File: config.mk
export PLATFORM = asap7
export DESIGN_NAME = sort_circuit
export DESIGN_NICKNAME = d
export VERILOG_FILES = /design/src/rtl/sort_circuit.sv
export SDC_FILE = /design/constraint.sdc
export NUM_CORES = 1
export LEC_CHECK = 0
export ABC_CLOCK_PERIOD_IN_PS = 444
export BUFFER_PORTS_ARGS = -buffer_cell BUFx2_ASAP7_75t_R
export CAP_MARGIN = 20
export CORE_AREA = 1 1 12.8 17.6
export CORNER = TC
export DETAILED_ROUTE_END_ITERATION = 8
export DIE_AREA = 0 0 13.8 18.6
export PLACE_DENSITY = 0.69
export REMOVE_ABC_BUFFERS = 1
export SETUP_SLACK_MARGIN = 10.0
export SLEW_MARGIN = 10
export SYNTH_ARGS = -nofsm -noshare
export SYNTH_HDL_FRONTEND = slang
export SYNTH_SLANG_ARGS = --single-unit
export TNS_END_PERCENT = 50
File: constraint.sdc
# times in ps, capacitances in fF
create_clock -name clk -period 444 [get_ports clk]
set_input_delay 66.6 -clock clk [delete_from_list [all_inputs] [get_ports clk]]
set_output_delay 66.6 -clock clk [all_outputs]
set_load 5 [all_outputs]
File: src/rtl/sort_circuit.sv
// ---------------------------------------------------------------------------
// sort_circuit
//
// Sorts a block of words held in an external memory in place, ascending and
// unsigned, using a bubble sort. The memory is reached through five
// independent valid/ready channels. Only one bus transaction is ever in
// flight.
//
// Bubble sort loop structure:
//   passes p = 0 .. N-2
//   inner  j = 0 .. N-2-p
//   read A[j] and A[j+1], swap them if A[j] > A[j+1]
//
// Parameters
//   ADDR_WDTH  memory address width; the design sorts up to 2**ADDR_WDTH words
//   DATA_WDTH  width of one element (unsigned)
//   RESP_WDTH  width of r_resp / b_resp (0 = OKAY, anything else = error)
//
// Ports
//   clk, rst_n           clock, asynchronous active-low reset
//   arr_size             number of elements (addresses 0 .. arr_size-1)
//   start                level request; sampled in IDLE
//   done, err            operation finished / finished with an error
//   ar_*                 read address channel   (master -> memory)
//   r_*                  read data channel      (memory -> master)
//   aw_*, w_*            write address / data   (master -> memory)
//   b_*                  write response channel (memory -> master)
//   swich_case_default   sticky: the state register held an unused encoding
// ---------------------------------------------------------------------------
module sort_circuit #(
  parameter int ADDR_WDTH = 4,
  parameter int DATA_WDTH = 32,
  parameter int RESP_WDTH = 1
) (
  input  logic                 clk,
  input  logic                 rst_n,

  input  logic [ADDR_WDTH:0]   arr_size,
  input  logic                 start,
  output logic                 done,
  output logic                 err,

  output logic                 ar_valid,
  input  logic                 ar_ready,
  output logic [ADDR_WDTH-1:0] ar_address,

  input  logic                 r_valid,
  output logic                 r_ready,
  input  logic [DATA_WDTH-1:0] r_data,
  input  logic [RESP_WDTH-1:0] r_resp,

  output logic                 aw_valid,
  input  logic                 aw_ready,
  output logic [ADDR_WDTH-1:0] aw_address,

  output logic                 w_valid,
  input  logic                 w_ready,
  output logic [DATA_WDTH-1:0] w_data,

  input  logic                 b_valid,
  output logic                 b_ready,
  input  logic [RESP_WDTH-1:0] b_resp,

  output logic                 swich_case_default
);

  // Largest legal size is a full memory; anything at or below one element
  // is trivially sorted.
  localparam logic [ADDR_WDTH:0] MAX_SIZE = {1'b1, {ADDR_WDTH{1'b0}}};
  localparam logic [ADDR_WDTH:0] SIZE_ONE = {{ADDR_WDTH{1'b0}}, 1'b1};

  typedef enum logic [3:0] {
    IDLE      = 4'd0,
    RD_A_ADDR = 4'd1,
    RD_A_DATA = 4'd2,
    RD_B_ADDR = 4'd3,
    RD_B_DATA = 4'd4,
    COMPARE   = 4'd5,
    WR_A      = 4'd6,
    WR_A_RESP = 4'd7,
    WR_B      = 4'd8,
    WR_B_RESP = 4'd9,
    NEXT      = 4'd10,
    DONE      = 4'd11
  } state_t;

  state_t                 state_q,     state_d;
  logic [ADDR_WDTH:0]     size_q,      size_d;
  logic [ADDR_WDTH-1:0]   p_q,         p_d;
  logic [ADDR_WDTH-1:0]   j_q,         j_d;
  logic [DATA_WDTH-1:0]   a_q,         a_d;
  logic [DATA_WDTH-1:0]   b_q,         b_d;
  logic                   err_q,       err_d;
  logic                   aw_done_q,   aw_done_d;
  logic                   w_done_q,    w_done_d;
  logic                   bad_state_q, bad_state_d;

  logic                   aw_fire;
  logic                   w_fire;

  // Loop bookkeeping. j+p+2 == N marks the last compare of a pass, and
  // p+2 == N marks the final pass; both together mark the final compare of
  // the whole sort, after which the FSM goes straight to DONE so that done
  // rises one cycle after the last handshake.
  logic [ADDR_WDTH:0]     pair_end;
  logic [ADDR_WDTH:0]     pass_end;
  logic                   end_of_pass;
  logic                   last_pass;
  logic                   last_pair;
  logic [ADDR_WDTH-1:0]   j_plus1;

  assign pair_end    = {1'b0, j_q} + {1'b0, p_q} + (ADDR_WDTH+1)'(2);
  assign pass_end    = {1'b0, p_q} + (ADDR_WDTH+1)'(2);
  assign end_of_pass = (pair_end == size_q);
  assign last_pass   = (pass_end == size_q);
  assign last_pair   = end_of_pass && last_pass;
  assign j_plus1     = j_q + ADDR_WDTH'(1);

  assign err                = err_q;
  assign swich_case_default = bad_state_q;

  // State and datapath registers. Reset returns to IDLE with every counter,
  // flag and captured word cleared, abandoning any transaction in flight.
  always_ff @(posedge clk or negedge rst_n) begin
    if (!rst_n) begin
      state_q     <= IDLE;
      size_q      <= '0;
      p_q         <= '0;
      j_q         <= '0;
      a_q         <= '0;
      b_q         <= '0;
      err_q       <= 1'b0;
      aw_done_q   <= 1'b0;
      w_done_q    <= 1'b0;
      bad_state_q <= 1'b0;
    end else begin
      state_q     <= state_d;
      size_q      <= size_d;
      p_q         <= p_d;
      j_q         <= j_d;
      a_q         <= a_d;
      b_q         <= b_d;
      err_q       <= err_d;
      aw_done_q   <= aw_done_d;
      w_done_q    <= w_done_d;
      bad_state_q <= bad_state_d;
    end
  end

  // Next-state and output decode. Bus outputs are pure functions of the
  // registered state, so they are all zero in IDLE and therefore zero the
  // moment reset is asserted. Addresses and write data only change between
  // transactions, so they are stable while the matching valid is high.
  always_comb begin
    state_d     = state_q;
    size_d      = size_q;
    p_d         = p_q;
    j_d         = j_q;
    a_d         = a_q;
    b_d         = b_q;
    err_d       = err_q;
    aw_done_d   = aw_done_q;
    w_done_d    = w_done_q;
    bad_state_d = bad_state_q;

    done        = 1'b0;
    ar_valid    = 1'b0;
    ar_address  = '0;
    r_ready     = 1'b0;
    aw_valid    = 1'b0;
    aw_address  = '0;
    w_valid     = 1'b0;
    w_data      = '0;
    b_ready     = 1'b0;
    aw_fire     = 1'b0;
    w_fire      = 1'b0;

    case (state_q)
      IDLE: begin
        if (start) begin
          size_d    = arr_size;
          err_d     = 1'b0;
          p_d       = '0;
          j_d       = '0;
          aw_done_d = 1'b0;
          w_done_d  = 1'b0;
          if (arr_size > MAX_SIZE) begin
            err_d   = 1'b1;
            state_d = DONE;
          end else if (arr_size <= SIZE_ONE) begin
            state_d = DONE;
          end else begin
            state_d = RD_A_ADDR;
          end
        end
      end

      RD_A_ADDR: begin
        ar_valid   = 1'b1;
        ar_address = j_q;
        if (ar_ready) begin
          state_d = RD_A_DATA;
        end
      end

      RD_A_DATA: begin
        r_ready = 1'b1;
        if (r_valid) begin
          if (r_resp != '0) begin
            err_d   = 1'b1;
            state_d = DONE;
          end else begin
            a_d     = r_data;
            state_d = RD_B_ADDR;
          end
        end
      end

      RD_B_ADDR: begin
        ar_valid   = 1'b1;
        ar_address = j_plus1;
        if (ar_ready) begin
          state_d = RD_B_DATA;
        end
      end

      RD_B_DATA: begin
        r_ready = 1'b1;
        if (r_valid) begin
          if (r_resp != '0) begin
            err_d   = 1'b1;
            state_d = DONE;
          end else begin
            b_d     = r_data;
            state_d = COMPARE;
          end
        end
      end

      // Strictly greater-than so equal elements are never rewritten.
      COMPARE: begin
        if (a_q > b_q) begin
          state_d = WR_A;
        end else if (last_pair) begin
          state_d = DONE;
        end else begin
          state_d = NEXT;
        end
      end

      // Address and data go out together; each valid drops on its own
      // handshake and the state moves on once both have been accepted.
      WR_A: begin
        aw_valid   = !aw_done_q;
        w_valid    = !w_done_q;
        aw_address = j_q;
        w_data     = b_q;
        aw_fire    = aw_valid && aw_ready;
        w_fire     = w_valid && w_ready;
        if ((aw_done_q || aw_fire) && (w_done_q || w_fire)) begin
          aw_done_d = 1'b0;
          w_done_d  = 1'b0;
          state_d   = WR_A_RESP;
        end else begin
          aw_done_d = aw_done_q || aw_fire;
          w_done_d  = w_done_q || w_fire;
        end
      end

      WR_A_RESP: begin
        b_ready = 1'b1;
        if (b_valid) begin
          if (b_resp != '0) begin
            err_d   = 1'b1;
            state_d = DONE;
          end else begin
            state_d = WR_B;
          end
        end
      end

      WR_B: begin
        aw_valid   = !aw_done_q;
        w_valid    = !w_done_q;
        aw_address = j_plus1;
        w_data     = a_q;
        aw_fire    = aw_valid && aw_ready;
        w_fire     = w_valid && w_ready;
        if ((aw_done_q || aw_fire) && (w_done_q || w_fire)) begin
          aw_done_d = 1'b0;
          w_done_d  = 1'b0;
          state_d   = WR_B_RESP;
        end else begin
          aw_done_d = aw_done_q || aw_fire;
          w_done_d  = w_done_q || w_fire;
        end
      end

      WR_B_RESP: begin
        b_ready = 1'b1;
        if (b_valid) begin
          if (b_resp != '0) begin
            err_d   = 1'b1;
            state_d = DONE;
          end else if (last_pair) begin
            state_d = DONE;
          end else begin
            state_d = NEXT;
          end
        end
      end

      // Advance the loop indices. The final compare never reaches this
      // state, but the pass check keeps the loop bounded regardless.
      NEXT: begin
        if (end_of_pass) begin
          j_d = '0;
          p_d = p_q + ADDR_WDTH'(1);
          if (last_pass) begin
            state_d = DONE;
          end else begin
            state_d = RD_A_ADDR;
          end
        end else begin
          j_d     = j_plus1;
          state_d = RD_A_ADDR;
        end
      end

      // Hold the result until the requester drops start, so a level start
      // never triggers a second sort.
      DONE: begin
        done = 1'b1;
        if (!start) begin
          state_d = IDLE;
        end
      end

      default: begin
        bad_state_d = 1'b1;
        state_d     = IDLE;
      end
    endcase
  end

endmodule

File: asap7_excerpts/config.mk
# Some lines of asap7/config.mk
# The design's config.mk overrides what is set with ?=.
export DONT_USE_CELLS          = *x1p*_ASAP7* *xp*_ASAP7*
export DONT_USE_CELLS          += SDF* ICG*
export IO_PLACER_H             ?= M4
export IO_PLACER_V             ?= M5
export PLACE_DENSITY ?= 0.60
export MIN_ROUTING_LAYER       ?= M2
export MIN_CLK_ROUTING_LAYER   ?= M4
export MAX_ROUTING_LAYER       ?= M7
File: asap7_excerpts/tech.lef
# Some lines of asap7/lef/asap7_tech_1x_201209.lef
LAYER M2
  TYPE ROUTING ;
  DIRECTION HORIZONTAL ;
  WIDTH 0.018 ;
  PITCH 0.045 0.036 ;
END M2
LAYER M3
  TYPE ROUTING ;
  DIRECTION VERTICAL ;
  PITCH 0.036 ;
  WIDTH 0.018 ;
END M3
LAYER M4
  TYPE ROUTING ;
  DIRECTION HORIZONTAL ;
  PITCH 0.048 ;
  WIDTH 0.024 ;
END M4
LAYER M5
  TYPE ROUTING ;
  DIRECTION VERTICAL ;
  PITCH 0.048 ;
  WIDTH 0.024 ;
END M5
LAYER M6
  TYPE ROUTING ;
  DIRECTION HORIZONTAL ;
  PITCH 0.064 ;
  WIDTH 0.032 ;
END M6
LAYER M7
  TYPE ROUTING ;
  DIRECTION VERTICAL ;
  PITCH 0.064 ;
  WIDTH 0.032 ;
  TYPE ROUTING ;
  DIRECTION VERTICAL ;
END M7
# Some lines of asap7/lef/asap7sc7p5t_28_R_1x_220121a.lef
SITE asap7sc7p5t
  CLASS CORE ;
  SIZE 0.054 BY 0.270 ;
END asap7sc7p5t
File: asap7_excerpts/setRC.tcl
# Some lines of asap7/setRC.tcl
# kohm/um and fF/um, for estimates until the routed wires are extracted.
set_layer_rc -layer M2 -resistance 4.62311E-02 -capacitance 1.84542E-01
set_layer_rc -layer M3 -resistance 3.63251E-02 -capacitance 1.53955E-01
set_layer_rc -layer M4 -resistance 2.03083E-02 -capacitance 1.89434E-01
set_layer_rc -layer M5 -resistance 1.93005E-02 -capacitance 1.71593E-01
set_layer_rc -layer M6 -resistance 1.18619E-02 -capacitance 1.76146E-01
set_layer_rc -layer M7 -resistance 1.25311E-02 -capacitance 1.47030E-01
set_wire_rc -signal -resistance 3.23151E-02 -capacitance 1.73323E-01
set_wire_rc -clock -resistance 5.13971E-02 -capacitance 1.44549E-01
File: asap7_excerpts/cells.lib
/* An excerpt, not the whole library; the values are those that the flow read. It holds, for a
   selection of cell families, the type with the most instances after synthesis of the first run.
   Some cells of the worst setup path after layout of the first run are included. Delay tables are
   given for some arcs of that path, cut to the rows and columns near its slews and loads. Of an
   arc's conditions, only those that set its delay on the path are kept. Further tables are
   examples, with their first few index points only. All files have the units and conditions of the
   first. Other cells, attributes and tables are omitted. */
/* asap7/lib/NLDM/asap7sc7p5t_AO_RVT_TT_nldm_211120.lib.gz */
library (asap7sc7p5t_AO_RVT_TT_nldm_211120) {
  delay_model : table_lookup;
  capacitive_load_unit (1,ff);
  leakage_power_unit : "1pW";
  time_unit : "1ps";
  voltage_unit : "1V";
  input_threshold_pct_fall : 50;
  input_threshold_pct_rise : 50;
  nom_temperature : 25;
  nom_voltage : 0.7;
  output_threshold_pct_fall : 50;
  output_threshold_pct_rise : 50;
  slew_lower_threshold_pct_fall : 10;
  slew_lower_threshold_pct_rise : 10;
  slew_upper_threshold_pct_fall : 90;
  slew_upper_threshold_pct_rise : 90;
  operating_conditions (PVT_0P7V_25C) {
    process : 1;
    temperature : 25;
    voltage : 0.7;
  }
  lu_table_template (delay_template_7x7_x1) {
    variable_1 : input_net_transition;
    variable_2 : total_output_net_capacitance;
  }
  cell (AO21x1_ASAP7_75t_R) {
    area : 0.08748;
    leakage_power () {
      value : 121.333;
    }
    pin (Y) {
      direction : output;
      function : "(A1 * A2) + (B)";
    }
    pin (A1) {
      direction : input;
      capacitance : 0.556025;
    }
    pin (A2) {
      direction : input;
      capacitance : 0.57002;
    }
    pin (B) {
      direction : input;
      capacitance : 0.570737;
    }
  }
  cell (AOI21x1_ASAP7_75t_R) {
    area : 0.11664;
    pin (Y) {
      direction : output;
      function : "(!A1 * !B) + (!A2 * !B)";
      timing () {
        related_pin : "A2";
        timing_sense : negative_unate;
        timing_type : combinational;
        cell_rise (delay_template_7x7_x1) {
          index_1 ("10, 20");
          index_2 ("0.36, 0.72, 1.44");
          values ( \
            "10.205, 11.6247, 14.4887", \
            "12.4691, 14.1163, 17.1697" \
          );
        }
      }
    }
    pin (A1) {
      direction : input;
      capacitance : 1.11252;
    }
    pin (A2) {
      direction : input;
      capacitance : 0.963289;
    }
    pin (B) {
      direction : input;
      capacitance : 1.13437;
    }
  }
}
/* asap7/lib/NLDM/asap7sc7p5t_INVBUF_RVT_TT_nldm_220122.lib.gz */
library (asap7sc7p5t_INVBUF_RVT_TT_nldm_211120) {
  lu_table_template (delay_template_7x7_x1) {
    variable_1 : input_net_transition;
    variable_2 : total_output_net_capacitance;
  }
  cell (INVx1_ASAP7_75t_R) {
    area : 0.04374;
    leakage_power () {
      value : 51.1588;
    }
    pin (Y) {
      direction : output;
      function : "!A";
    }
    pin (A) {
      direction : input;
      capacitance : 0.619928;
    }
  }
  cell (INVx2_ASAP7_75t_R) {
    area : 0.05832;
    pin (Y) {
      direction : output;
      function : "!A";
      timing () {
        related_pin : "A";
        timing_sense : negative_unate;
        timing_type : combinational;
        cell_rise (delay_template_7x7_x1) {
          index_1 ("10, 20");
          index_2 ("1.44, 2.88");
          values ( \
            "8.27935, 11.1874", \
            "11.0707, 14.8192" \
          );
        }
      }
    }
    pin (A) {
      direction : input;
      capacitance : 1.19281;
    }
  }
}
/* asap7/lib/NLDM/asap7sc7p5t_SEQ_RVT_TT_nldm_220123.lib */
library (asap7sc7p5t_SEQ_RVT_TT_nldm_220123) {
  lu_table_template (delay_template_7x7) {
    variable_1 : input_net_transition;
    variable_2 : total_output_net_capacitance;
  }
  power_lut_template (passive_power_template_7x1) {
    variable_1 : input_transition_time;
  }
  cell (DFFASRHQNx1_ASAP7_75t_R) {
    area : 0.37908;
    leakage_power () {
      value : 288.555;
    }
    pin (QN) {
      direction : output;
      function : "IQN";
      timing () {
        related_pin : "CLK";
        timing_sense : non_unate;
        timing_type : rising_edge;
        cell_fall (delay_template_7x7) {
          index_1 ("20, 40, 80");
          index_2 ("0.72, 1.44, 2.88");
          values ( \
            "57.3852, 63.2169, 72.3062", \
            "63.0432, 68.8819, 77.9739", \
            "71.2421, 77.1001, 86.1947" \
          );
        }
      }
    }
    pin (CLK) {
      direction : input;
      capacitance : 0.462899;
      internal_power () {
        when : "(!D * !RESETN * !SETN * !QN)";
        rise_power (passive_power_template_7x1) {
          index_1 ("5, 10");
          values ( \
            "0.267014, 0.264108" \
          );
        }
      }
    }
    pin (D) {
      direction : input;
      capacitance : 0.561679;
    }
    pin (RESETN) {
      direction : input;
      capacitance : 0.73979;
    }
    pin (SETN) {
      direction : input;
      capacitance : 1.07945;
    }
    ff (IQN,IQNN) {
      clear : "!SETN";
      clocked_on : "CLK";
      next_state : "!D";
      preset : "!RESETN";
    }
  }
}
/* asap7/lib/NLDM/asap7sc7p5t_SIMPLE_RVT_TT_nldm_211120.lib.gz */
library (asap7sc7p5t_SIMPLE_RVT_TT_nldm_211120) {
  lu_table_template (delay_template_7x7_x1) {
    variable_1 : input_net_transition;
    variable_2 : total_output_net_capacitance;
  }
  cell (FAx1_ASAP7_75t_R) {
    area : 0.20412;
    pin (CON) {
      direction : output;
      function : "(!A * !B) + (!A * !CI) + (!B * !CI)";
      timing () {
        related_pin : "B";
        timing_sense : negative_unate;
        timing_type : combinational;
        when : "(A * !CI)";
        cell_fall (delay_template_7x7_x1) {
          index_1 ("10, 20");
          index_2 ("1.44, 2.88, 5.76");
          values ( \
            "21.5257, 29.8683, 46.3445", \
            "24.7767, 33.1976, 49.7263" \
          );
        }
      }
    }
    pin (SN) {
      direction : output;
      function : "(A * B * !CI) + (A * !B * CI) + (!A * B * CI) + (!A * !B * !CI)";
    }
    pin (A) {
      direction : input;
      capacitance : 1.82696;
    }
    pin (B) {
      direction : input;
      capacitance : 1.99671;
    }
    pin (CI) {
      direction : input;
      capacitance : 1.49446;
    }
  }
  cell (NAND2x1_ASAP7_75t_R) {
    area : 0.08748;
    leakage_power () {
      value : 91.2355;
    }
    pin (Y) {
      direction : output;
      function : "(!A) + (!B)";
    }
    pin (A) {
      direction : input;
      capacitance : 0.990183;
    }
    pin (B) {
      direction : input;
      capacitance : 0.990331;
    }
  }
  cell (NAND2x2_ASAP7_75t_R) {
    area : 0.1458;
    pin (Y) {
      direction : output;
      function : "(!A) + (!B)";
      timing () {
        related_pin : "A";
        timing_sense : negative_unate;
        timing_type : combinational;
        cell_fall (delay_template_7x7_x1) {
          index_1 ("20, 40");
          index_2 ("1.44, 2.88");
          values ( \
            "10.524, 13.0343", \
            "13.0704, 16.1821" \
          );
        }
      }
    }
    pin (A) {
      direction : input;
      capacitance : 1.92205;
    }
    pin (B) {
      direction : input;
      capacitance : 2.03952;
    }
  }
  cell (XOR2x2_ASAP7_75t_R) {
    area : 0.16038;
    pin (Y) {
      direction : output;
      function : "(A * !B) + (!A * B)";
      timing () {
        related_pin : "B";
        timing_sense : positive_unate;
        timing_type : combinational;
        when : "!A";
        cell_fall (delay_template_7x7_x1) {
          index_1 ("20, 40");
          index_2 ("1.44, 2.88");
          values ( \
            "30.3008, 33.9203", \
            "35.2004, 38.8317" \
          );
        }
      }
    }
    pin (A) {
      direction : input;
      capacitance : 0.920837;
    }
    pin (B) {
      direction : input;
      capacitance : 0.972031;
    }
  }
}
# Cells and area after synthesis of the first run, for the excerpt's cell types
synth_cell_usage:
  columns: ["cell", "count", "total_area_um2"]
  rows:
  - ["DFFASRHQNx1", 85, 32.222]
  - ["INVx1", 62, 2.712]
  - ["AO21x1", 54, 4.724]
  - ["NAND2x1", 51, 4.461]
  - ["XOR2x2", 33, 5.293]
  - ["AOI21x1", 10, 1.166]
  - ["FAx1", 1, 0.204]
  - ["types not in the excerpt (29)", 318, 34.190]
  - ["all cells", 614, 84.972]

# Slew, load and delay along the final worst setup path of the first run
# Loads are pin plus wire capacitance. Wire resistance can move a delay away from a plain table lookup.
layout_path_start:
  path_kind: "reg2reg"
  launch_clk_at_ps: 66.3
layout_path_arcs:
  columns: ["cell", "pins", "edges", "input_wire_delay_ps", "in_slew_ps", "fanout", "load_cap_fF", "arc_delay_ps"]
  rows:
  - ["DFFASRHQNx1", "CLK->QN", "rise->fall", 0.0, 29.4, 2, 1.87, 68.6]
  - ["XOR2x2", "B->Y", "fall->fall", 0.1, 31.5, 3, 2.20, 35.0]
  - ["OR3x1", "C->Y", "fall->fall", 0.2, 14.9, 1, 1.24, 32.7]
  - ["INVx2", "A->Y", "fall->rise", 0.1, 15.9, 1, 2.02, 11.3]
  - ["FAx1", "B->CON", "rise->fall", 0.0, 13.1, 3, 2.26, 27.2]
  - ["XOR2x2", "A->Y", "fall->rise", 0.1, 41.6, 1, 1.02, 41.4]
  - ["XNOR2x2", "B->Y", "rise->fall", 0.1, 11.5, 1, 1.03, 35.0]
  - ["XNOR2x2", "A->Y", "fall->fall", 0.0, 10.4, 1, 1.12, 27.5]
  - ["AOI211x1", "C->Y", "fall->rise", 0.1, 10.8, 4, 3.11, 27.6]
  - ["OR2x2", "A->Y", "rise->rise", 0.4, 49.6, 5, 4.71, 39.0]
  - ["NAND2x2", "A->Y", "rise->fall", 0.4, 26.3, 3, 2.28, 12.9]
  - ["OR3x1", "C->Y", "fall->fall", 0.1, 20.5, 1, 1.01, 32.7]
  - ["AOI21x1", "A2->Y", "fall->rise", 0.1, 14.3, 1, 0.69, 12.6]
layout_capture:
  arrival_time_ps: 471.4
  required_ps: 491.5
  setup_slack_ps: 20.1

==> reports/metrics.csv, run 1 <==
stage,metric,value,unit
synth,synth-main-ff-cell,DFFASRHQNx1,
synth,synth-seq-area-share,37.9,%
power,leakage,71.9,nW
layout,area_growth,18.3,%
sta,maxSlewHeadroom,43.2,%
power,vdd_drop_max,0.00326,V
worst_hold_path,hp-class,in -> async,
layout,num_antenna_cells,0,
floorplanning,fp.dieH,18.6,um
sta,worst_slew_pin_slew,182,ps
global_routing,m3_usage,20.5,%
floorplanning,die_w,13.8,um
critical_path,end_kind,flip-flop,
layout,final_common_cell,BUFx2,
global_routing,grtUsagem2,17.3,%
synth,ys_warn_count,1,
floorplanning,core_area,194,um^2
routing,viasPerCell,6.93,
sta,rsz0062_at_grt,false,
placed_design,io_buffers,94,
critical_path,crit_type,reg -> reg,
critical_path,critPathArrivalTime,471,ps
layout,nets,836,
power,total_power,1.59,mW
synth,async_flop_share,100,%
routing,drt_iter0_drc,116,
global_routing,track_usage,8.82,%
routing,vias,6337,
layout,seqCellArea,32.2,um^2
routing,drt-total-wl,1850,um
critical_path,critPathRequiredTime,491,ps
clocking,cts.reportedPaths.clkPinSlew,30,ps
run,max-cap-violations,0,
sta,timing.final.crit_period,424,ps
synth,syn_area,85.0,um^2
global_routing,grt_max_degree,65,
critical_path,cp_max_fo,5,
routing,first_pass_iters,4,
layout,drive_gt1_share,34.2,%
sta,timing_hold_violations_final,0,
floorplanning,ios,95,
sta,finalWorstSetupSlack,20.1,ps
global_routing,overflow,0,
clocking,cts_num_sinks,85,
sta,min_period_over_period,95.5,%
placed_design,place.gp.congestion,0.553,
clocking,cts_buffer_depth,2,
synth,synthCells,614,
clocking,cts_root_buf,BUFx4,
sta,drv_slew,0,
clocking,insertion_delay,67,ps
routing,drc,0,
placed_design,pre_cts_ws,18.3,ps
floorplanning,placementRows,61,
routing,drt-wirelength-per-cell,2.03,um
power,powerDensity,15800,nW/um^2
global_routing,grt_pass1_wl,2950,um
layout,fillers,1017,
placed_design,dp.cells,893,
synth,syn_avg_cell_area,0.138,um^2
floorplanning,initial_core_util,43.8,%
global_routing,grt_use_m4,2.16,%
synth,yosysUniqueCellTypes,36,
clocking,ctsHtreeMaxLevel,3,
global_routing,grt_pass1_vias,6181,
sta,fin_skew,4.80,ps
clocking,cts_tree,built,
global_routing,grt-busiest-layer,M3,
floorplanning,die_area,257,um^2
sta,whs,7.41,ps
critical_path,startpoint_type,flip-flop,
clocking,cts_made_buffers,9,
synth,ys_seq_elements,85,
sta,setup_viol,0,
sta,tns,0,ps
layout,multi_input_area,47.0,um^2
placed_design,dp_hpwl,1400,um
layout,final_cells,915,
routing,drt.antenna.violating_nets,0,
layout,final_cell_mix,"BUFx2, DFFASRHQNx1, TIEHIx1",
sta,max_clock_freq,2.36,GHz
status,status,finished clean,
-- cell usage after synthesis, drive strengths merged, types with 2 or more instances --
cell type  instances  share of area [%]
AOI221             3               0.72
OR3               18                1.9
NOR2              48                4.9
NAND2             51                5.3
AOI21             10                1.4
AND3              14                1.4
DFFASRHQN         85                 38
AND2              13                1.3
OAI21              9                1.2
XOR2              33                6.2
AOI22              4               0.69
OR2               12                1.2
OAI22             37                6.3
BUF               42                3.6
OA21              40                4.8
AO21              54                5.6
AO22               6               0.93
AO32               3               0.41
AO221              7                1.2
OA33               2               0.34
MAJ                4               0.62
NOR3               2               0.38
OA22               4               0.69
INV               62                3.2
XNOR2             11                2.1
AND4               4               0.48
NAND3              2               0.38
OR4               12                1.4
AOI211             2               0.41
OA211             12                1.6
OR5                4               0.55
-- layer usage --
metal,up-vias,wire length [um]
M1,2380,-
M2,3522,610
M3,383,1020
M4,52,164
M5,0,58
M6,0,0
M7,-,0
-- power breakdown --
part | internal (mW) | switching, mW | total [mW]
registers | 0.372 | 0.155 | 0.527
logic | 0.476 | 0.445 | 0.921
clock network | 0.0466 | 0.0921 | 0.139
-- final timing paths --
kind / start / endpoint / slack [ps] / cells after the start
worst max-delay path: j_q[1] / p_q[3] / 20 / 12
worst min-delay path: rst_n / swich_case_default / 7 / 1
worst max register to register: j_q[1] / p_q[3] / 20 / 12
worst min register to register: swich_case_default / swich_case_default / 55 / 1
max in group asynchronous: rst_n / b_q[30] / 335 / 2
min in group clk: r_data[8] / a_q[8] / 16 / 2
-- metrics by stage --
stage	utilization, %	area (um^2)
finish	51.8	100
global route	51.8	100
CTS	51.6	100
detailed placement	50.6	98.0
global placement	50.6	98.0
floorplan	-	85.6
-- timing repair --
item	4_1_cts	5_1_grt
hold buffers	0	0
setup buffers	2	4
pin swaps	0	8
setup endpoints to repair	1	3
gates resized for setup	0	2
-- worst max-delay path, stage by stage, from the launching register on --
cell and delay [ps]:
DFFASRHQNx1 69, XOR2x2 35, OR3x1 33, INVx2 11, FAx1 27, XOR2x2 41
XNOR2x2 35, XNOR2x2 27, AOI211x1 28, OR2x2 39, NAND2x2 13, OR3x1 33
AOI21x1 13
-- cell families (layout without fill, tap and decap cells) --
kind of cell,Yosys count,after routing,synth area share (%)
DFF,85,85,37.9
and+or+nand+nor,181,181,19.4
other,1,85,0.0515
buffers and inverters,104,199,6.83
xor gates and xnor gates,44,44,8.30
AOI/OAI and AO/OA,194,194,26.6
adders and majority gates,5,5,0.858
-- flip-flops by register name, summed over array words and instances, names as in the netlist --
name / count
w_done_q: 1
err: 1
swich_case_default: 1
aw_done_q: 1
state_q: 4
b_q: 32
size_q: 5
p_q: 4
a_q: 32
j_q: 4
-- layout make-up --
cell class                 instances  share of cell area [%]
tie                               85                    3.70
clock inverter                     7                   0.929
clock buffer                       9                   0.914
tap                              122                    3.54
timing repair buffer             121                    9.40
multi-input combinational        424                    46.7
sequential                        85                    32.1
inverter                          62                    2.71
(Power assumes the default switching activity.)
==> run 2: changes to the inputs <==
--- a/config.mk
+++ b/config.mk
@@ -8,12 +8,11 @@
 export ABC_CLOCK_PERIOD_IN_PS = 444
 export BUFFER_PORTS_ARGS = -buffer_cell BUFx2_ASAP7_75t_R
 export CAP_MARGIN = 20
-export CORE_AREA = 1 1 12.8 17.6
+export CORE_AREA = 1 1 14.9 15.1
 export CORNER = TC
 export DETAILED_ROUTE_END_ITERATION = 8
-export DIE_AREA = 0 0 13.8 18.6
+export DIE_AREA = 0 0 15.9 16.1
 export PLACE_DENSITY = 0.69
-export REMOVE_ABC_BUFFERS = 1
 export SETUP_SLACK_MARGIN = 10.0
 export SLEW_MARGIN = 10
 export SYNTH_ARGS = -nofsm -noshare
==> run 2 against run 1 <==
Worst setup slack lost 3.9 ps. Clock skew grew 0.50 ps. Global-route usage shrank 0.10 points. Register-to-register slack lost 4 ps. Power is essentially flat. Sequential share of layout area grew 0.21 points. Die area shrank 0.27%. Maximum frequency shrank 0.91%. Non-clock buffer count is the same. Clock power grew 3%. Sequential cell count is the same. Sequential power is essentially flat.
==> reports/metrics.csv, run 2 (same netlist as run 1, synthesis figures left out) <==
stage,metric,value,unit,change
status,status,finished clean,,
power,vdd_drop_max,0.00370,V,+14%
routing,drc,0,,unchanged
critical_path,startpoint_type,flip-flop,,
critical_path,path_delay_family,XOR/XNOR gates,,
routing,drt.antenna.violating_nets,0,,unchanged
critical_path,critPathRequiredTime,489,ps,-2 ps
clocking,cts_tree,built,,
sta,drv_slew,0,,unchanged
floorplanning,initial_core_util,44.6,%,+0.81 points
floorplanning,die_area,256,um^2,-0.27%
global_routing,track_usage,8.71,%,-0.10 points
layout,final_common_cell,BUFx2,,
clocking,cts.reportedPaths.clkPinSlew,27,ps,-3 ps
critical_path,end_kind,flip-flop,,
sta,maxSlewHeadroom,23.4,%,-20 points
floorplanning,core_area,190,um^2,-1.8%
clocking,cts_buffer_depth,2,,unchanged
floorplanning,ios,95,,unchanged
clocking,ctsHtreeMaxLevel,3,,unchanged
routing,drt-total-wl,1810,um,-2.1%
sta,setup_viol,0,,unchanged
worst_hold_path,hp-class,in -> async,,
global_routing,grt_pass1_wl,2900,um,-1.7%
global_routing,grt_max_degree,86,,+32%
sta,finalWorstSetupSlack,16.2,ps,-3.90 ps
routing,drt-wirelength-per-cell,2.03,um,about the same
placed_design,dp_hpwl,1310,um,-6.2%
critical_path,path_cells,XOR2x2 -> OR3x1 -> INVx2 -> FAx1 -> XOR2x2 -> XNOR2x2 -> XNOR2x2 -> AOI211x1 -> OR2x2 -> NAND2x2 -> OR3x1 -> AOI21x1,,
clocking,cts_made_buffers,9,,unchanged
layout,nets,836,,unchanged
floorplanning,die_w,15.9,um,+15%
placed_design,pre_cts_ws,4.45,ps,-13.8 ps
critical_path,slowest_stage,DFFASRHQNx1,,
clocking,insertion_delay,66,ps,about the same
critical_path,reg2reg_from,j_q[1],,
global_routing,grt_use_m4,2.66,%,+0.50 points
floorplanning,placementRows,51,,-16%
routing,first_pass_iters,4,,unchanged
critical_path,worst-path-buf-inv,1,,unchanged
floorplanning,fp.dieH,16.1,um,-13%
critical_path,critPathArrivalTime,473,ps,+2 ps
sta,rsz0062_at_grt,true,,
layout,area_growth,17.5,%,
sta,worst_slew_pin_slew,245,ps,+63.3 ps
sta,fin_skew,5.31,ps,+0.504 ps
critical_path,setup.worst_path.start,j_q[1],,
layout,top_regs,"a_q (32), b_q (32), size_q (5)",,
critical_path,crit_type,reg -> reg,,
routing,viasPerCell,7.06,,+2.0%
sta,min_period_over_period,96.4,%,+0.88 points
sta,max_clock_freq,2.34,GHz,-0.91%
sta,timing_hold_violations_final,0,,unchanged
clocking,cts_root_buf,BUFx4,,
run,max-cap-violations,0,,unchanged
global_routing,m3_usage,17.5,%,-3.0 points
sta,tns,0,ps,unchanged
routing,vias,6320,,-0.27%
global_routing,grt-busiest-layer,M2,,
critical_path,r2r_slack,16,ps,-4 ps
power,powerDensity,15900,nW/um^2,+0.68%
power,leakage,72.2,nW,+0.45%
sta,timing.final.crit_period,428,ps,+3.90 ps
global_routing,overflow,0,,unchanged
global_routing,grtUsagem2,19.9,%,+2.6 points
critical_path,cp_max_fo,5,,unchanged
critical_path,slowest_delay,66,ps,-2 ps
placed_design,place.gp.congestion,0.594,,+7.4%
layout,num_antenna_cells,0,,unchanged
layout,drive_gt1_share,34.2,%,unchanged
clocking,cts_num_sinks,85,,unchanged
layout,final_cell_mix,"BUFx2, DFFASRHQNx1, TIEHIx1",,
placed_design,io_buffers,94,,unchanged
routing,drt_iter0_drc,232,,+100%
global_routing,grt_pass1_vias,5974,,-3.3%
## run 2: layer usage
layer  wire (um)  vias up  part of all wire (%)
M2           654     3474                    36
M6             0        0                     0
M5            55        0                   3.0
M4           211       59                    12
M7             0        -                     0
M3           893      407                    49
M1             -     2380                     -
## run 2: report_power, final
group | total [mW] | switching (mW) | internal [mW]
logic | 0.916 | 0.441 | 0.474
clock network | 0.143 | 0.0826 | 0.0604
registers | 0.529 | 0.156 | 0.373
total | 1.59 | 0.680 | 0.907
## run 2: worst reg2reg max path, stage by stage (launching register included)
cell and delay [ps]:
DFFASRHQNx1 66, XOR2x2 34, OR3x1 30, INVx2 12, FAx1 31, XOR2x2 43
XNOR2x2 35, XNOR2x2 27, AOI211x1 31, OR2x2 41, NAND2x2 13, OR3x1 32
AOI21x1 13
## run 2: area by class of cell
class	instances	area [um^2]
repair buffers	121	9.45
flip-flops and latches	85	32.2
tie cells	85	3.72
fillers	994	90.5
multi-input cells	424	47.0
inverters	62	2.73
clock inverters	4	0.365
clock buffers	12	1.37
well taps	102	2.97
## run 2: metrics by stage
| step | std cells | total power, mW | cell area (um^2) | hold WS [ps] | util (%) |
|---|---|---|---|---|---|
| 6_report | 895 | 1.59 | 99.8 | 11.9 | 52.5 |
| 5_1_grt | 895 | 1.65 | 99.8 | 11.7 | 52.5 |
| 4_1_cts | 890 | 1.58 | 99.3 | 16.0 | 52.2 |
| 3_5_place_dp | 871 | 1.43 | 97.3 | 57.1 | 51.1 |
| 3_3_place_gp | 871 | 1.42 | 97.3 | 56.3 | 51.1 |
| 2_1_floorplan | 698 | 1.31 | 88.8 | 45.4 | - |
## run 2: path summary, 6_finish.rpt
path,to,cells past startpoint
setup / recovery,p_q[3],12
min in group clk,a_q[12],2
hold reg to reg,swich_case_default,1
setup reg to reg,p_q[3],12
hold / removal,err,2
max in group asynchronous,state_q[3],2
## run 2: timing repair
action,in CTS,in global routing
setup endpoints to repair,7,4
hold buffers,0,0
gates resized for setup,0,2
pin swaps,3,6
setup buffers,3,5
==> run 3: changes to the inputs <==
--- a/config.mk
+++ b/config.mk
@@ -5,14 +5,14 @@
 export SDC_FILE = /design/constraint.sdc
 export NUM_CORES = 1
 export LEC_CHECK = 0
-export ABC_CLOCK_PERIOD_IN_PS = 444
+export ABC_CLOCK_PERIOD_IN_PS = 520
 export BUFFER_PORTS_ARGS = -buffer_cell BUFx2_ASAP7_75t_R
 export CAP_MARGIN = 20
 export CORE_AREA = 1 1 14.9 15.1
 export CORNER = TC
 export DETAILED_ROUTE_END_ITERATION = 8
 export DIE_AREA = 0 0 15.9 16.1
-export PLACE_DENSITY = 0.69
+export PLACE_DENSITY = 0.67
 export SETUP_SLACK_MARGIN = 10.0
 export SLEW_MARGIN = 10
 export SYNTH_ARGS = -nofsm -noshare
==> constraint.sdc (replaced) <==
# times in ps, capacitances in fF
create_clock -name clk -period 520 [get_ports clk]
set_input_delay 78 -clock clk [delete_from_list [all_inputs] [get_ports clk]]
set_output_delay 78 -clock clk [all_outputs]
set_load 5 [all_outputs]
==> run 3 against run 2 <==
Combinational power decreased by 18%. Sequential cell count unchanged. Global-route usage fell by 0.13 points. Sequential power down 13%. Critical path depth is 6 lower. Largest cell class unchanged.
==> reports/metrics.csv, run 3 (same netlist as run 1, synthesis figures left out) <==
stage,metric,value,unit,change
worst_hold_path,hold-path-cell-count,2,,
layout,num_antenna_cells,0,,unchanged
routing,wl_m2,671,um,+2.6%
placed_design,pre_cts_ws,79.3,ps,+74.8 ps
critical_path,slowest_stage,DFFASRHQNx1,,
layout,fillers,983,,-1.1%
floorplanning,core_area,190,um^2,unchanged
placed_design,dp_hpwl,1300,um,-0.33%
sta,timing_hold_violations_final,0,,unchanged
routing,first_pass_iters,4,,unchanged
power,powerDensity,13500,nW/um^2,-15%
clocking,ctsHoldBuffers,0,,unchanged
clocking,cts_buffer_depth,2,,unchanged
floorplanning,fp.dieH,16.1,um,unchanged
clocking,cts_num_sinks,85,,unchanged
critical_path,startpoint_type,flip-flop,,
layout,final_common_cell,BUFx2,,
critical_path,worst_r2r_path_depth,12,,unchanged
sta,rsz0062_at_grt,false,,
floorplanning,die_w,15.9,um,unchanged
status,status,finished clean,,
global_routing,grt_max_degree,65,,-24%
routing,drt.antenna.violating_nets,0,,unchanged
critical_path,critPathRequiredTime,442,ps,-47 ps
run,max-cap-violations,0,,unchanged
power,vdd_drop_max,0.00350,V,-5.3%
clocking,ctsHtreeMaxLevel,3,,unchanged
sta,min_period_over_period,92.2,%,
critical_path,critPathArrivalTime,402,ps,-72 ps
placed_design,dp.cells,864,,-0.80%
global_routing,overflow,0,,unchanged
placed_design,place.gp.congestion,0.581,,-2.1%
sta,timing.final.crit_period,480,ps,
clocking,cts_root_buf,BUFx4,,
sta,setup_viol,0,,unchanged
clocking,cts.reportedPaths.clkPinSlew,28,ps,about the same
routing,wl_m4,183,um,-13%
routing,drt-wirelength-per-cell,2.04,um,+0.81%
worst_hold_path,hold_start,r_data[26],,
critical_path,reg2reg_from,p_q[1],,
clocking,insertion_delay,65,ps,about the same
sta,finalWorstSetupSlack,40.5,ps,+24.3 ps
clocking,ctsResizeCount,0,,unchanged
clocking,cts_tree,built,,
sta,max_clock_freq,2.09,GHz,
global_routing,track_usage,8.58,%,-0.13 points
routing,viasPerCell,7.13,,+0.92%
worst_hold_path,hp-class,in -> reg,,
floorplanning,ios,95,,unchanged
routing,vias,6271,,-0.78%
sta,worst_slew_pin_slew,228,ps,-16.8 ps
floorplanning,die_area,256,um^2,unchanged
critical_path,setup.worst_path.start,state_q[0],,
critical_path,path_cells,NAND2x1 -> OR3x1 -> BUFx3 -> OA21x2 -> OAI21x1 -> BUFx2,,
global_routing,grt_pass1_wl,2850,um,-1.6%
power,leakage,69.4,nW,-3.9%
sta,whs,30.5,ps,+18.6 ps
routing,drt-total-wl,1800,um,-0.88%
layout,drive_gt1_share,32.6,%,-1.5 points
floorplanning,placementRows,51,,unchanged
layout,top_regs,"a_q (32), b_q (32), size_q (5)",,
sta,tns,0,ps,unchanged
critical_path,end_kind,output pin,,
global_routing,grt_pass1_vias,5870,,-1.7%
sta,drv_slew,0,,unchanged
routing,wl_m3,887,um,-0.67%
placed_design,io_buffers,94,,unchanged
critical_path,slowest_delay,118,ps,+51 ps
clocking,cts_made_buffers,9,,unchanged
routing,drt_iter0_drc,176,,-24%
sta,fin_skew,4.58,ps,-0.725 ps
routing,drc,0,,unchanged
layout,final_cell_mix,"BUFx2, DFFASRHQNx1, TIEHIx1",,
layout,area_growth,15.6,%,
layout,nets,821,,-1.8%
layout,final_cells,880,,-1.7%
critical_path,crit_type,reg -> out,,
floorplanning,initial_core_util,44.6,%,unchanged
sta,maxSlewHeadroom,28.7,%,+5.3 points
critical_path,cp_max_fo,31,,+26
clocking,postCtsSetupBuffers,0,,-3
run 3: path summary, 6_finish.rpt:
path | slack (ps) | end
setup / recovery | 40 | aw_address[2]
hold / removal | 30 | a_q[26]
setup reg to reg | 77 | state_q[3]
hold reg to reg | 55 | swich_case_default
max in group asynchronous | 361 | b_q[2]
min in group asynchronous | 43 | aw_done_q
run 3: final cells by class:
class                   instances  area, um^2  area share [%]
clock inverters                 5       0.423           0.430
well taps                     102        2.97            3.03
multi-input cells             424        46.9            47.7
repair buffers                106        8.14            8.28
tie cells                      85        3.72            3.78
clock buffers                  11        1.17            1.19
inverters                      62        2.71            2.76
flip-flops and latches         85        32.2            32.8
run 3: report_power, final:
| group | leakage, nW | switching [mW] | internal [mW] | total (mW) |
|---|---|---|---|---|
| Sequential | 15.5 | 0.142 | 0.318 | 0.460 |
| Combinational | 52.0 | 0.362 | 0.391 | 0.753 |
| Clock | 1.87 | 0.0700 | 0.0443 | 0.114 |
| Total | 69.4 | 0.574 | 0.753 | 1.33 |
run 3: metrics by stage:
step | instance area (um^2) | power, mW | utilization (%)
after floorplan | 88.6 | 1.11 | -
after global placement | 96.7 | 1.20 | 50.8
after detailed placement | 96.7 | 1.22 | 50.8
after CTS | 98.3 | 1.33 | 51.6
after global routing | 98.3 | 1.38 | 51.6
final | 98.3 | 1.33 | 51.6
run 3: worst max-delay path, delay by kind of cell (launching register included):
kind | cells | cell delay, ps
flops | 1 | 118
buf+inv | 2 | 88
simple gates | 2 | 65
compound gates | 2 | 53
run 3: routing by layer:
metal  part of all wire [%]  track usage (%)  vias to the layer above
M6                        0                0                        0
M1                        -                -                     2350
M7                        0                0                        -
M3                       49             16.8                      378
M4                       10             2.55                       56
M2                       37             20.2                     3487
M5                      3.1             2.55                        0
